File: config.mk
export PLATFORM = ihp-sg13g2
export DESIGN_NAME = alu4_seq
export DESIGN_NICKNAME = d
export VERILOG_FILES = /design/src/rtl/alu4_seq_pkg.sv /design/src/rtl/alu4_seq_shreg.sv /design/src/rtl/alu4_seq.sv
export SDC_FILE = /design/constraint.sdc
export NUM_CORES = 1
export LEC_CHECK = 0
export ABC_AREA = 1
export BUFFER_PORTS_ARGS = -buffer_cell sg13g2_buf_1
export CAP_MARGIN = 20
export CORE_AREA = 18 18 118 121
export DETAILED_ROUTE_END_ITERATION = 7
export DIE_AREA = 0 0 136 139
export PLACE_DENSITY = 0.86
export SLEW_MARGIN = 30
export SYNTH_ARGS = -nofsm -noshare
export SYNTH_HDL_FRONTEND = slang
export SYNTH_SLANG_ARGS = --single-unit
File: constraint.sdc
create_clock -name clk -period 1.1 [get_ports clk]
set_clock_uncertainty 0.15 [all_clocks]
set_input_delay 0.22 -clock clk [delete_from_list [all_inputs] [get_ports clk]]
set_output_delay 0.22 -clock clk [all_outputs]
set_load 0.01 [all_outputs]
File: src/rtl/alu4_seq_pkg.sv
// Shared definitions for the alu4_seq nibble-serial ALU sequencer.
// Optional feature macro: ALU4_SEQ_EQ_EARLY_EN (early exit for the equality op).
package alu4_seq_pkg;

  localparam logic [2:0] OP_ADD = 3'b000;
  localparam logic [2:0] OP_SUB = 3'b001;
  localparam logic [2:0] OP_NOT = 3'b010;
  localparam logic [2:0] OP_AND = 3'b011;
  localparam logic [2:0] OP_OR  = 3'b100;
  localparam logic [2:0] OP_XOR = 3'b101;
  localparam logic [2:0] OP_SLT = 3'b110;
  localparam logic [2:0] OP_EQ  = 3'b111;

  typedef enum logic [1:0] {
    IDLE = 2'd0,
    RUN  = 2'd1,
    DONE = 2'd2
  } state_t;

  // Carry-in for nibble 0, indexed by op: subtract-style ops start with 1.
  localparam logic [7:0] CIN_INIT = 8'b1100_0010;

  // Ops whose carry/overflow flags are meaningful.
  function automatic logic is_arith(input logic [2:0] op);
    return (op == OP_ADD) || (op == OP_SUB) || (op == OP_SLT) || (op == OP_EQ);
  endfunction

endpackage

File: src/rtl/alu4_seq_shreg.sv
// Nibble shift register: parallel load, shift right by one nibble, exposes low nibble.
module alu4_seq_shreg #(
  parameter int unsigned W = 16
) (
  input  logic         clk,
  input  logic         rst_n,
  input  logic         load,
  input  logic [W-1:0] load_val,
  input  logic         shift,
  output logic [3:0]   low
);

  logic [W-1:0] data_q;

  // Load has priority; shifting brings the next nibble into the low position.
  always_ff @(posedge clk or negedge rst_n) begin
    if (!rst_n) begin
      data_q <= '0;
    end else if (load) begin
      data_q <= load_val;
    end else if (shift) begin
      data_q <= {4'h0, data_q[W-1:4]};
    end
  end

  assign low = data_q[3:0];

endmodule

File: src/rtl/alu4_seq.sv
// Multi-cycle sequencer driving an external 4-bit ALU, one nibble per cycle, LSB first.
// Optional feature macro: ALU4_SEQ_EQ_EARLY_EN -- the equality op finishes on the
// first nibble that differs instead of always running NIBBLES cycles.
module alu4_seq
  import alu4_seq_pkg::*;
#(
  parameter int unsigned NIBBLES = 4,
  localparam int unsigned W      = 4 * NIBBLES
) (
  input  logic         clk,
  input  logic         rst_n,
  input  logic         req_valid,
  output logic         req_ready,
  input  logic [2:0]   req_op,
  input  logic [W-1:0] req_a,
  input  logic [W-1:0] req_b,
  output logic         resp_valid,
  input  logic         resp_ready,
  output logic [W-1:0] resp_result,
  output logic         resp_carry,
  output logic         resp_overflow,
  output logic         resp_zero,
  output logic         resp_size,
  output logic [3:0]   alu_a,
  output logic [3:0]   alu_b,
  output logic [2:0]   alu_c,
  output logic         alu_cin,
  input  logic [3:0]   alu_result,
  input  logic         alu_carry,
  input  logic         alu_overflow
);

  localparam int unsigned CntW = $clog2(NIBBLES);

  state_t          state_q;
  logic [2:0]      op_q;
  logic [CntW-1:0] count_q;
  logic            carry_q;
  logic            zero_acc_q;
  logic [W-1:0]    result_q;
  logic            carry_out_q;
  logic            ovf_out_q;
  logic            zero_out_q;
  logic            size_out_q;

  logic            accept;
  logic            running;
  logic [3:0]      a_nib;
  logic [3:0]      b_nib;
  logic            early;
  logic            last;
  logic            zero_fin;
  logic            size_fin;

  assign accept  = (state_q == IDLE) && req_valid;
  assign running = (state_q == RUN);

  alu4_seq_shreg #(
    .W (W)
  ) u_shreg_a (
    .clk      (clk),
    .rst_n    (rst_n),
    .load     (accept),
    .load_val (req_a),
    .shift    (running),
    .low      (a_nib)
  );

  alu4_seq_shreg #(
    .W (W)
  ) u_shreg_b (
    .clk      (clk),
    .rst_n    (rst_n),
    .load     (accept),
    .load_val (req_b),
    .shift    (running),
    .low      (b_nib)
  );

`ifdef ALU4_SEQ_EQ_EARLY_EN
  // Any nonzero difference nibble already decides inequality.
  assign early = (op_q == OP_EQ) && (alu_result != 4'h0);
`else
  assign early = 1'b0;
`endif

  assign last = (count_q == CntW'(NIBBLES - 1)) || early;

  // Final zero/size flags, evaluated on the closing nibble.
  always_comb begin
    zero_fin = zero_acc_q && (alu_result == 4'h0);
    size_fin = 1'b0;
    unique case (op_q)
      OP_SLT:  size_fin = alu_result[3] ^ alu_overflow;
      OP_EQ:   size_fin = zero_fin;
      default: size_fin = 1'b0;
    endcase
  end

  // ALU drive is forced to zero outside RUN so the shared ALU sees a quiet input.
  always_comb begin
    alu_a   = '0;
    alu_b   = '0;
    alu_c   = '0;
    alu_cin = 1'b0;
    if (running) begin
      alu_a   = a_nib;
      alu_b   = b_nib;
      alu_c   = op_q;
      alu_cin = (count_q == '0) ? CIN_INIT[op_q] : carry_q;
    end
  end

  // Sequencer FSM with registered response fields.
  always_ff @(posedge clk or negedge rst_n) begin
    if (!rst_n) begin
      state_q     <= IDLE;
      op_q        <= OP_ADD;
      count_q     <= '0;
      carry_q     <= 1'b0;
      zero_acc_q  <= 1'b0;
      result_q    <= '0;
      carry_out_q <= 1'b0;
      ovf_out_q   <= 1'b0;
      zero_out_q  <= 1'b0;
      size_out_q  <= 1'b0;
    end else begin
      unique case (state_q)
        IDLE: begin
          if (req_valid) begin
            op_q       <= req_op;
            result_q   <= '0;
            zero_acc_q <= 1'b1;
            count_q    <= '0;
            carry_q    <= 1'b0;
            state_q    <= RUN;
          end
        end
        RUN: begin
          // Nibble k lands in bits [4k+3:4k]; unwritten upper nibbles stay zero.
          result_q[{count_q, 2'b00} +: 4] <= alu_result;
          carry_q    <= alu_carry;
          zero_acc_q <= zero_fin;
          count_q    <= count_q + CntW'(1);
          if (last) begin
            carry_out_q <= is_arith(op_q) ? alu_carry : 1'b0;
            ovf_out_q   <= is_arith(op_q) ? alu_overflow : 1'b0;
            zero_out_q  <= zero_fin;
            size_out_q  <= size_fin;
            state_q     <= DONE;
          end
        end
        DONE: begin
          if (resp_ready) begin
            state_q <= IDLE;
          end
        end
        default: state_q <= IDLE;
      endcase
    end
  end

  assign req_ready     = (state_q == IDLE);
  assign resp_valid    = (state_q == DONE);
  assign resp_result   = result_q;
  assign resp_carry    = carry_out_q;
  assign resp_overflow = ovf_out_q;
  assign resp_zero     = zero_out_q;
  assign resp_size     = size_out_q;

endmodule

==> out/metrics.csv, run 1 <==
stage,metric,value,unit
global_route,vias in the first global route,3237,
worst_setup_path,Slowest cell on crit path,dfrbpq_2,
placed_design,HPWL Detailed,8.20,mm
global_route,GRT Residual Overflow,0,
sta,max-fanout violation count,1,
global_route,largest net degree at the start of global routing,17,
floorplan,Die Wd,136,um
worst_setup_path,Worst Path Buf+Inv,2,
synthesis,commonest cells in the netlist,"62 x nand2_1, 61 x dfrbpq_1, 52 x a21oi_1",
clocking,TritonCTS clock tree,built,
global_route,first-pass GRT wire length,23.5,mm
worst_setup_path,critical path arrival,0.99,ns
synthesis,Synth Cell Area,5110,sq um
route,1st-pass router iterations,5,
floorplan,die area,18900,sq um
route,Metal4 Wirelength,2.81,mm
synthesis,Main synth FF type,dfrbpq_1,
final_layout,fillers,282,
route,post-DR wirelength/cell,36.5,um
sta,minimum clock period,1.36,ns
worst_setup_path,reg2reg path depth,7,
sta,worst slew pin tran,0.293,ns
sta,Max-slew headroom,0.883,
sta,fmax,0.734,GHz
synthesis,cell count after synthesis,323,
route,Vias/cell,6.71,
route,# DRC,0,
sta,RSZ-0062 raised after global routing,true,
floorplan,I/O Pins,79,
sta,max-slew violation count,0,
clocking,Sink Count,61,
synthesis,Cell variety after synth,18,
global_route,initial antenna violation count,0,
synthesis,syn_nets,368,
worst_setup_path,Worst R2R Setup Slack,-0.23,ns
floorplan,FP Rows,27,
final_layout,Post-Route Utilization,0.844,
worst_setup_path,"CP delay by family, top",flip-flops,
pwr,pwr dens,1400,nW/um^2
floorplan,core footprint,10100,sq um
route,"antenna viol nets, final",0,
final_layout,register area,3000,sq um
sta,period utilization,1.24,
run,MaxCap Viol Count,0,
final_layout,Final nets,570,
floorplan,height of the die,139,um
route,routed wl Metal3,6.96,mm
placed_design,gpl congestion,0.504,
worst_setup_path,"slowest stage delay, CP",0.21,ns
synthesis,"Seq/Total Area, Yosys",0.585,
clocking,CTS H-tree depth,4,
hold_path,hold wc startpoint,u_shreg_a.data_q[15],
hold_path,hold path cells,2,
synthesis,dominant cell by count in the synthesized netlist,nand2_1,
route,vias,3529,
worst_setup_path,FF-to-FF End,resp_result[5],
outcome,failing checks,"max-fanout violations, negative setup slack",
placed_design,IO Port Bufs,78,
worst_setup_path,Crit. End Element,primary output,
worst_setup_path,r2r startpoint,state_q[0],
final_layout,fin cells,526,
clocking,clk buf depth,2,
synthesis,cell taking the most area after synthesis,dfrbpq_1,
final_layout,Area Overhead vs Synth,67.5,%
clocking,clock-pin slew of the registers on the worst-case setup and hold paths,0.04,ns
floorplan,tap cells,0,
outcome,status,finished with violations,
route,DRT Metal2 WL,9.34,mm
route,DRT iter0 DRCs,412,
floorplan,Starting Density,0.504,
placed_design,Placed Cells,424,
clocking,Skew-Pair Late Insertion Delay,0.33,ns
sta,Setup Viol. Count Final,74,
sta,final hold vios,0,
worst_setup_path,crit path kind,register to primary output,
synthesis,largest cells by area after synthesis,"dfrbpq_1 58%, a21oi_1 9.2%, nand2_1 8.8%, o21ai_1 6.2%, nor2_1 5.3%",
final_layout,layout cell share with drive strength beyond 1,0.403,
worst_setup_path,Critical Path Fanout Max,3,
route,final wirelength,19.2,mm
synthesis,syn avg cell area,15.8,sq um
clocking,Root Buffer Master,buf_4,
pwr,maximum VDD drop,14.9,mV
hold_path,HP Class,register to register,
worst_setup_path,CP Data Required Time,0.73,ns
final_layout,area of the multi-input gates,2260,sq um
pwr,P_leak,209,nW
worst_setup_path,type of origin of the critical path,register,
synthesis,synthesis-stage register bit count,61,
synthesis,Yosys top cell area share,0.585,
global_route,gr usage total,0.114,
worst_setup_path,CP Cell Sequence,inv_1 -> nor2_2 -> o21ai_1 -> a21oi_1 -> buf_2,
hold_path,Hold Path Sink,u_shreg_a.data_q[15],
sta,PnR worst setup slack,-0.263,ns
synthesis,yosys warns,1,
clocking,number of buffers created by CTS,17,
final_layout,ANT cells,0,
-- per-stage QoR --
stage                     setup TNS, ns  hold slack [ns]  worst slack [ns]  cell area [sq um]  total power, mW
after floorplan                       0            0.119             0.126               5110             6.26
after global placement                0            0.129           0.00121               6070             7.33
after detailed placement         -0.162            0.132           -0.0308               6070             7.48
after CTS                         -3.97          0.00135            -0.192               7830             10.2
after global routing             -14.71            0.177            -0.351               8560             12.4
final                            -12.23            0.156            -0.263               8560             12.0
-- timing repair --
item | in CTS | in global routing
hold endpoints to repair | 52 | 2
cloned | 0 | 0
hold buffers | 42 | 1
pin swaps | 20 | 24
setup buffers | 17 | 24
resized for setup | 95 | 100
endpoints found under the setup margin | 26 | 74
-- final cells by class --
cell class	instances	area share
clock inverters	3	0.00191
flip-flops and latches	61	0.350
multi-input cells	212	0.264
clock buffers	17	0.0458
repair buffers	198	0.312
inverters	35	0.0259
-- worst reg2reg max path, stage delays in order, from the launching register on --
cell      delay, ns
dfrbpq_2       0.20
buf_1          0.14
nor2_2         0.11
nand2_2        0.12
buf_2          0.12
buf_8          0.08
o21ai_1        0.12
o21ai_1        0.14
-- layer usage --
layer | GRT usage | part of all wire | vias up
Metal1 | - | - | 1499
Metal2 | 0.307 | 0.49 | 1675
Metal3 | 0.148 | 0.36 | 333
Metal4 | 0.0196 | 0.15 | 22
Metal5 | 0 | 0.0059 | -
-- how the worst max path moves through the flow --
stage                from                   to  depth (start not counted)
2_1_floorplan  state_q[1]              op_q[2]                          5
3_3_place_gp    req_valid  u_shreg_b.data_q[7]                          7
3_5_place_dp    req_valid  u_shreg_b.data_q[6]                          6
4_1_cts        state_q[1]             alu_b[1]                          5
5_1_grt        state_q[1]             alu_b[3]                          5
6_report       state_q[0]              alu_cin                          5
-- flip-flops by register name (all words and copies together) (netlist names), 2 cells and up --
register	cells
count_q	2
u_shreg_b.data_q	16
resp_result	16
u_shreg_a.data_q	16
state_q	2
op_q	3
-- power breakdown --
part           internal [mW]  switching, mW
logic                   2.47           2.71
registers               4.41          0.549
clock network           1.10          0.714
-- cells in the final DEF (no fill, tap or decap), drive strengths merged --
master         n
o21ai         35
dlygate4sd3   43
dfrbpq        61
inv           38
nor2          39
xnor2          1
buf          172
nand2         63
a21oi         52
nand2b         3
nor2b         10
mux2           1
nand3          8
-- kinds of logic after synthesis --
family / Yosys count / synth area share
flip-flops: 61 / 0.585
XOR/XNOR: 1 / 0.00284
AND/OR/NAND/NOR: 123 / 0.184
buffers and inverters: 50 / 0.0703
AO/OA/AOI/OAI: 87 / 0.154
multiplexers: 1 / 0.00355
No activity file was read; power rests on OpenSTA's default activity.
==> inputs of run 2 (changes only) <==
--- a/config.mk
+++ b/config.mk
@@ -11,7 +11,7 @@
 export CORE_AREA = 18 18 118 121
 export DETAILED_ROUTE_END_ITERATION = 7
 export DIE_AREA = 0 0 136 139
-export PLACE_DENSITY = 0.86
+export PLACE_DENSITY = 0.79
 export SLEW_MARGIN = 30
 export SYNTH_ARGS = -nofsm -noshare
 export SYNTH_HDL_FRONTEND = slang
==> run 2 against run 1 <==
  * The flow still finishes with violations (max-fanout violations, negative setup slack)
  * Wire length is 31% lower
  * Global-route usage is 1.9 points lower
  * Worst setup slack worse by 0.020 ns
  * Final cell count is 3.0% lower
  * Maximum frequency is 1.4% lower
  * Via count is 16% lower
  * Total power is 12% lower
  * Critical path type unchanged
  * Largest cell class unchanged
==> out/metrics.csv, run 2 (same netlist as run 1, synthesis figures left out) <==
stage,metric,value,unit
sta,minimum clock period,1.38,ns
worst_setup_path,Slowest cell on crit path,dfrbpq_2,
floorplan,core footprint,10100,sq um
placed_design,placed cell area,6040,sq um
route,post-DR wirelength/cell,25.9,um
route,final wirelength,13.2,mm
clocking,Root Buffer Master,buf_4,
sta,Hold WS,0.0392,ns
outcome,status,finished with violations,
sta,final hold vios,0,
placed_design,Placement Setup Slack,-0.0453,ns
clocking,clk buf depth,2,
worst_setup_path,"CP delay by family, top",buffers and inverters,
worst_setup_path,type of origin of the critical path,register,
floorplan,FP Rows,27,
worst_setup_path,"slowest stage delay, CP",0.20,ns
final_layout,Area Overhead vs Synth,52.0,%
placed_design,gpl congestion,0.490,
route,1st-pass router iterations,4,
placed_design,IO Port Bufs,78,
floorplan,Die Wd,136,um
worst_setup_path,crit path kind,register to primary output,
final_layout,ANT cells,0,
pwr,P_leak,230,nW
sta,worst slew pin tran,0.273,ns
clocking,number of buffers created by CTS,17,
global_route,largest net degree at the start of global routing,17,
sta,RSZ-0062 raised after global routing,true,
final_layout,fillers,381,
placed_design,HPWL Detailed,8.00,mm
global_route,initial antenna violation count,0,
route,# DRC,0,
global_route,vias in the first global route,3015,
final_layout,most frequent cells in the layout,"86 x buf_1, 58 x nand2_1, 58 x dfrbpq_1",
sta,Setup Viol. Count Final,60,
clocking,TritonCTS clock tree,built,
floorplan,height of the die,139,um
worst_setup_path,critical path arrival,1.01,ns
worst_setup_path,Crit. End Element,primary output,
clocking,CTS H-tree depth,4,
clocking,Skew-Pair Late Insertion Delay,0.34,ns
worst_setup_path,CP Cell Sequence,buf_8 -> inv_8 -> nand2_2 -> buf_8 -> nor2b_2 -> buf_2,
clocking,Sink Count,61,
final_layout,cell area after layout,7770,sq um
pwr,pwr dens,1350,nW/um^2
sta,period utilization,1.26,
pwr,total power,10.5,mW
global_route,first-pass GRT wire length,19.5,mm
floorplan,Starting Density,0.504,
route,"antenna viol nets, final",0,
final_layout,"leading cell type in the layout, fill and taps excluded",buf_1,
sta,fmax,0.723,GHz
outcome,failing checks,"max-fanout violations, negative setup slack",
sta,max-fanout violation count,1,
final_layout,Final nets,554,
sta,max-slew violation count,0,
floorplan,I/O Pins,79,
route,DRT iter0 DRCs,220,
worst_setup_path,Worst Path Buf+Inv,4,
route,Vias/cell,5.80,
run,MaxCap Viol Count,0,
floorplan,die area,18900,sq um
sta,PnR worst setup slack,-0.283,ns
final_layout,layout cell share with drive strength beyond 1,0.261,
hold_path,HP Class,primary input to register,
floorplan,tap cells,0,
global_route,gr usage total,0.0950,
pwr,maximum VDD drop,16.6,mV
clocking,clock-pin slew of the registers on the worst-case setup and hold paths,0.03,ns
route,vias,2958,
global_route,GRT Residual Overflow,0,
sta,Max-slew headroom,0.891,
worst_setup_path,CP Data Required Time,0.73,ns
worst_setup_path,CP most frequent cell,buf_8,
worst_setup_path,Critical Path Fanout Max,8,
[run 2: changes by cell type in the layout (fill, tap and decap cells not counted), sizes merged]
cell and delta:
buf -14, dlygate4sd3 -2
[run 2: power by group]
part	internal (mW)	switching [mW]
Clock	1.10	0.652
Sequential	4.40	0.426
Combinational	1.90	1.98
[run 2: stage by stage]
stage / instances / utilization / TNS (ns)
floorplan: 323 / - / 0
global placement: 433 / 0.596 / 0
detailed placement: 433 / 0.596 / -0.895
CTS: 501 / 0.746 / -3.35
global route: 510 / 0.766 / -10.35
finish: 510 / 0.766 / -6.11
[run 2: worst paths after layout]
path | cells after the start | end | from | slack (ns)
min in group asynchronous | 1 | u_shreg_b.data_q[0] | rst_n | 0.13
setup reg to reg | 10 | resp_result[14] | state_q[1] | -0.16
setup / recovery | 6 | alu_b[3] | state_q[1] | -0.28
hold / removal | 4 | resp_result[8] | alu_result[0] | 0.04
hold reg to reg | 2 | u_shreg_b.data_q[13] | u_shreg_b.data_q[13] | 0.14
max in group asynchronous | 3 | u_shreg_a.data_q[8] | rst_n | 0.42
[run 2: final cells by class]
| type | instances | area (sq um) | share of cell area |
|---|---|---|---|
| inverters | 35 | 230 | 0.0297 |
| multi-input cells | 212 | 1970 | 0.253 |
| flip-flops and latches | 61 | 2990 | 0.385 |
| clock inverters | 3 | 16.3 | 0.00210 |
| repair buffers | 182 | 2170 | 0.279 |
| clock buffers | 17 | 392 | 0.0504 |
[run 2: per-layer routing]
metal,wire (um),vias up,track usage,share of wire
Metal1,-,1464,-,-
Metal2,7090,1362,0.249,0.54
Metal3,5090,129,0.134,0.39
Metal4,1030,3,0.00870,0.078
Metal5,8,-,0,0.00060
[run 2: timing repair]
action,in CTS,in global routing
hold buffers,41,0
setup endpoints to repair,45,72
setup buffers,7,10
pin swaps,5,8
endpoints found under the hold margin,48,0
gates resized for setup,82,30
[run 2: worst min-delay path: cells and delay by family]
family	cells	cell delay, ns
AND/OR/NAND/NOR	1	0.05
buffers and inverters	2	0.18
AO/OA/AOI/OAI	1	0.04
==> inputs of run 3 (changes only) <==
--- a/config.mk
+++ b/config.mk
@@ -12,6 +12,7 @@
 export DETAILED_ROUTE_END_ITERATION = 7
 export DIE_AREA = 0 0 136 139
 export PLACE_DENSITY = 0.79
+export SKIP_LAST_GASP = 1
 export SLEW_MARGIN = 30
 export SYNTH_ARGS = -nofsm -noshare
 export SYNTH_HDL_FRONTEND = slang
==> run 3 against run 2 <==
  * The run still ends with max-fanout violations, negative setup slack unresolved
  * First-iteration DRC count grew 64%
  * Global-route usage decreased by 0.26 points
  * Combinational power grew 9.0%
  * Via count grew 7.7%
  * Final cell count rose by 0.39%
  * Sequential share of layout area decreased by 0.84 points
  * Sequential power barely moved
  * Maximum frequency is 1.0% higher
  * Non-clock buffer count rose by 2
  * Critical endpoint unchanged
  * Highest routed layer is now Metal4
==> out/metrics.csv, run 3 (same netlist as run 1, synthesis figures left out) <==
stage,metric,value,unit
sta,PnR worst setup slack,-0.269,ns
final_layout,cell area after layout,7940,sq um
worst_setup_path,Worst Path Buf+Inv,4,
final_layout,layout cell share with drive strength beyond 1,0.281,
global_route,vias in the first global route,3008,
hold_path,Hold Path Sink,resp_result[8],
hold_path,hold path cells,4,
pwr,P_leak,228,nW
floorplan,I/O Pins,79,
sta,fmax,0.731,GHz
worst_setup_path,CP most frequent cell,buf_8,
worst_setup_path,critical path arrival,1.00,ns
floorplan,tap cells,0,
global_route,largest net degree at the start of global routing,17,
global_route,first-pass GRT wire length,19.2,mm
sta,Hold WS,0.0474,ns
worst_setup_path,FF-to-FF End,u_shreg_b.data_q[6],
sta,max-slew violation count,0,
clocking,clock-pin slew of the registers on the worst-case setup and hold paths,0.03,ns
sta,minimum clock period,1.37,ns
worst_setup_path,Critical Path Fanout Max,8,
clocking,Root Buffer Master,buf_4,
route,DRT iter0 DRCs,361,
global_route,gr usage total,0.0923,
route,post-DR wirelength/cell,29.1,um
hold_path,HP Class,primary input to register,
route,final wirelength,14.9,mm
route,Vias/cell,6.22,
worst_setup_path,crit path kind,register to primary output,
route,"antenna viol nets, final",0,
floorplan,Starting Density,0.504,
clocking,CTS H-tree depth,4,
pwr,Sw Ratio,0.305,
worst_setup_path,r2r startpoint,state_q[1],
worst_setup_path,"slowest stage delay, CP",0.19,ns
final_layout,Final nets,556,
worst_setup_path,"CP delay by family, top",buffers and inverters,
pwr,pwr dens,1370,nW/um^2
sta,Max-slew headroom,0.886,
worst_setup_path,Crit. End Element,primary output,
clocking,Skew-Pair Late Insertion Delay,0.34,ns
final_layout,Area Overhead vs Synth,55.4,%
clocking,clk buf depth,2,
worst_setup_path,Worst R2R Setup Slack,-0.21,ns
sta,RSZ-0062 raised after global routing,true,
worst_setup_path,CP Cell Sequence,buf_8 -> inv_8 -> nand2_2 -> buf_8 -> nor2b_2 -> buf_2,
sta,final hold vios,0,
route,vias,3185,
sta,worst slew pin tran,0.285,ns
floorplan,Die Wd,136,um
worst_setup_path,type of origin of the critical path,register,
placed_design,IO Port Bufs,78,
pwr,maximum VDD drop,17.3,mV
worst_setup_path,Slowest cell on crit path,dfrbpq_2,
sta,Setup Viol. Count Final,68,
clocking,Sink Count,61,
global_route,GRT Residual Overflow,0,
pwr,register share of total power,0.446,
sta,max-fanout violation count,1,
final_layout,most frequent cells in the layout,"87 x buf_1, 58 x dfrbpq_1, 55 x nand2_1",
sta,period utilization,1.24,
placed_design,placed cell area,6040,sq um
route,# DRC,0,
run,MaxCap Viol Count,0,
hold_path,hold wc startpoint,alu_result[0],
floorplan,FP Rows,27,
floorplan,die area,18900,sq um
clocking,number of buffers created by CTS,17,
floorplan,core footprint,10100,sq um
clocking,TritonCTS clock tree,built,
pwr,cell-internal power,7.57,mW
global_route,initial antenna violation count,0,
placed_design,HPWL Detailed,8.00,mm
final_layout,ANT cells,0,
floorplan,height of the die,139,um
final_layout,"leading cell type in the layout, fill and taps excluded",buf_1,
worst_setup_path,reg2reg path depth,8,
outcome,failing checks,"max-fanout violations, negative setup slack",
pwr,NetSw,3.32,mW
pwr,clock power share,0.165,
placed_design,gpl congestion,0.490,
pwr,combinational share of power,0.389,
route,1st-pass router iterations,4,
worst_setup_path,CP Data Required Time,0.73,ns
outcome,status,finished with violations,
-- run 3: worst max path at each step --
stage,cells after the start,endpoint,slack (ns),startpoint
after global routing,6,alu_b[2],-0.33,state_q[1]
after detailed placement,6,u_shreg_b.data_q[1],-0.05,state_q[0]
after global placement,6,u_shreg_a.data_q[3],0.0003,req_valid
after CTS,6,alu_b[1],-0.26,state_q[1]
final,6,alu_b[3],-0.27,state_q[1]
after floorplan,5,op_q[2],0.13,state_q[1]
-- run 3: timing repair --
| item | CTS | global route |
|---|---|---|
| setup endpoints to repair | 45 | 68 |
| hold buffers | 41 | 0 |
| resized for setup | 73 | 59 |
| pin swaps | 5 | 5 |
| hold endpoints to repair | 48 | 0 |
| setup buffers | 7 | 12 |
-- run 3: power by group through the flow --
stage               Clock, mW  Sequential, mW  Combinational (mW)
global placement            0            4.71                2.48
floorplan                   0            4.74                1.52
CTS                      1.74            4.76                3.36
global route             1.90            4.92                4.55
detailed placement          0            4.75                2.57
finish                   1.79            4.86                4.24
-- run 3: area by class of cell --
class                   count  area (sq um)
flip-flops and latches     61          2990
multi-input cells         212          2010
clock inverters             3          16.3
inverters                  35           227
repair buffers            184          2300
fillers                   352          2200
clock buffers              17           392
-- run 3: through the flow --
stage                     setup TNS [ns]  utilization  power [mW]  setup slack [ns]  cells
after global placement                 0        0.596        7.19          0.000254    433
after detailed placement          -0.895        0.596        7.31           -0.0453    433
final                              -7.09        0.783        10.9            -0.269    512
after global routing              -10.66        0.783        11.4            -0.330    512
after floorplan                        0            -        6.26             0.126    323
after CTS                          -3.45        0.742        9.87            -0.260    501
-- run 3: worst register-to-register path, stage delays in order, from the launching register on --
cell	delay (ns)
dfrbpq_2	0.19
buf_1	0.08
nor2_2	0.08
buf_1	0.08
nand2_2	0.12
buf_8	0.12
buf_2	0.11
a21oi_1	0.12
a21oi_1	0.12
-- run 3: metal layers --
metal / global-route usage / vias to the layer above / routed length [um]
Metal2: 0.238 / 1509 / 7460
Metal4: 0.00798 / 0 / 1660
Metal5: 0 / - / 0
Metal1: - / 1467 / -
Metal3: 0.134 / 209 / 5760
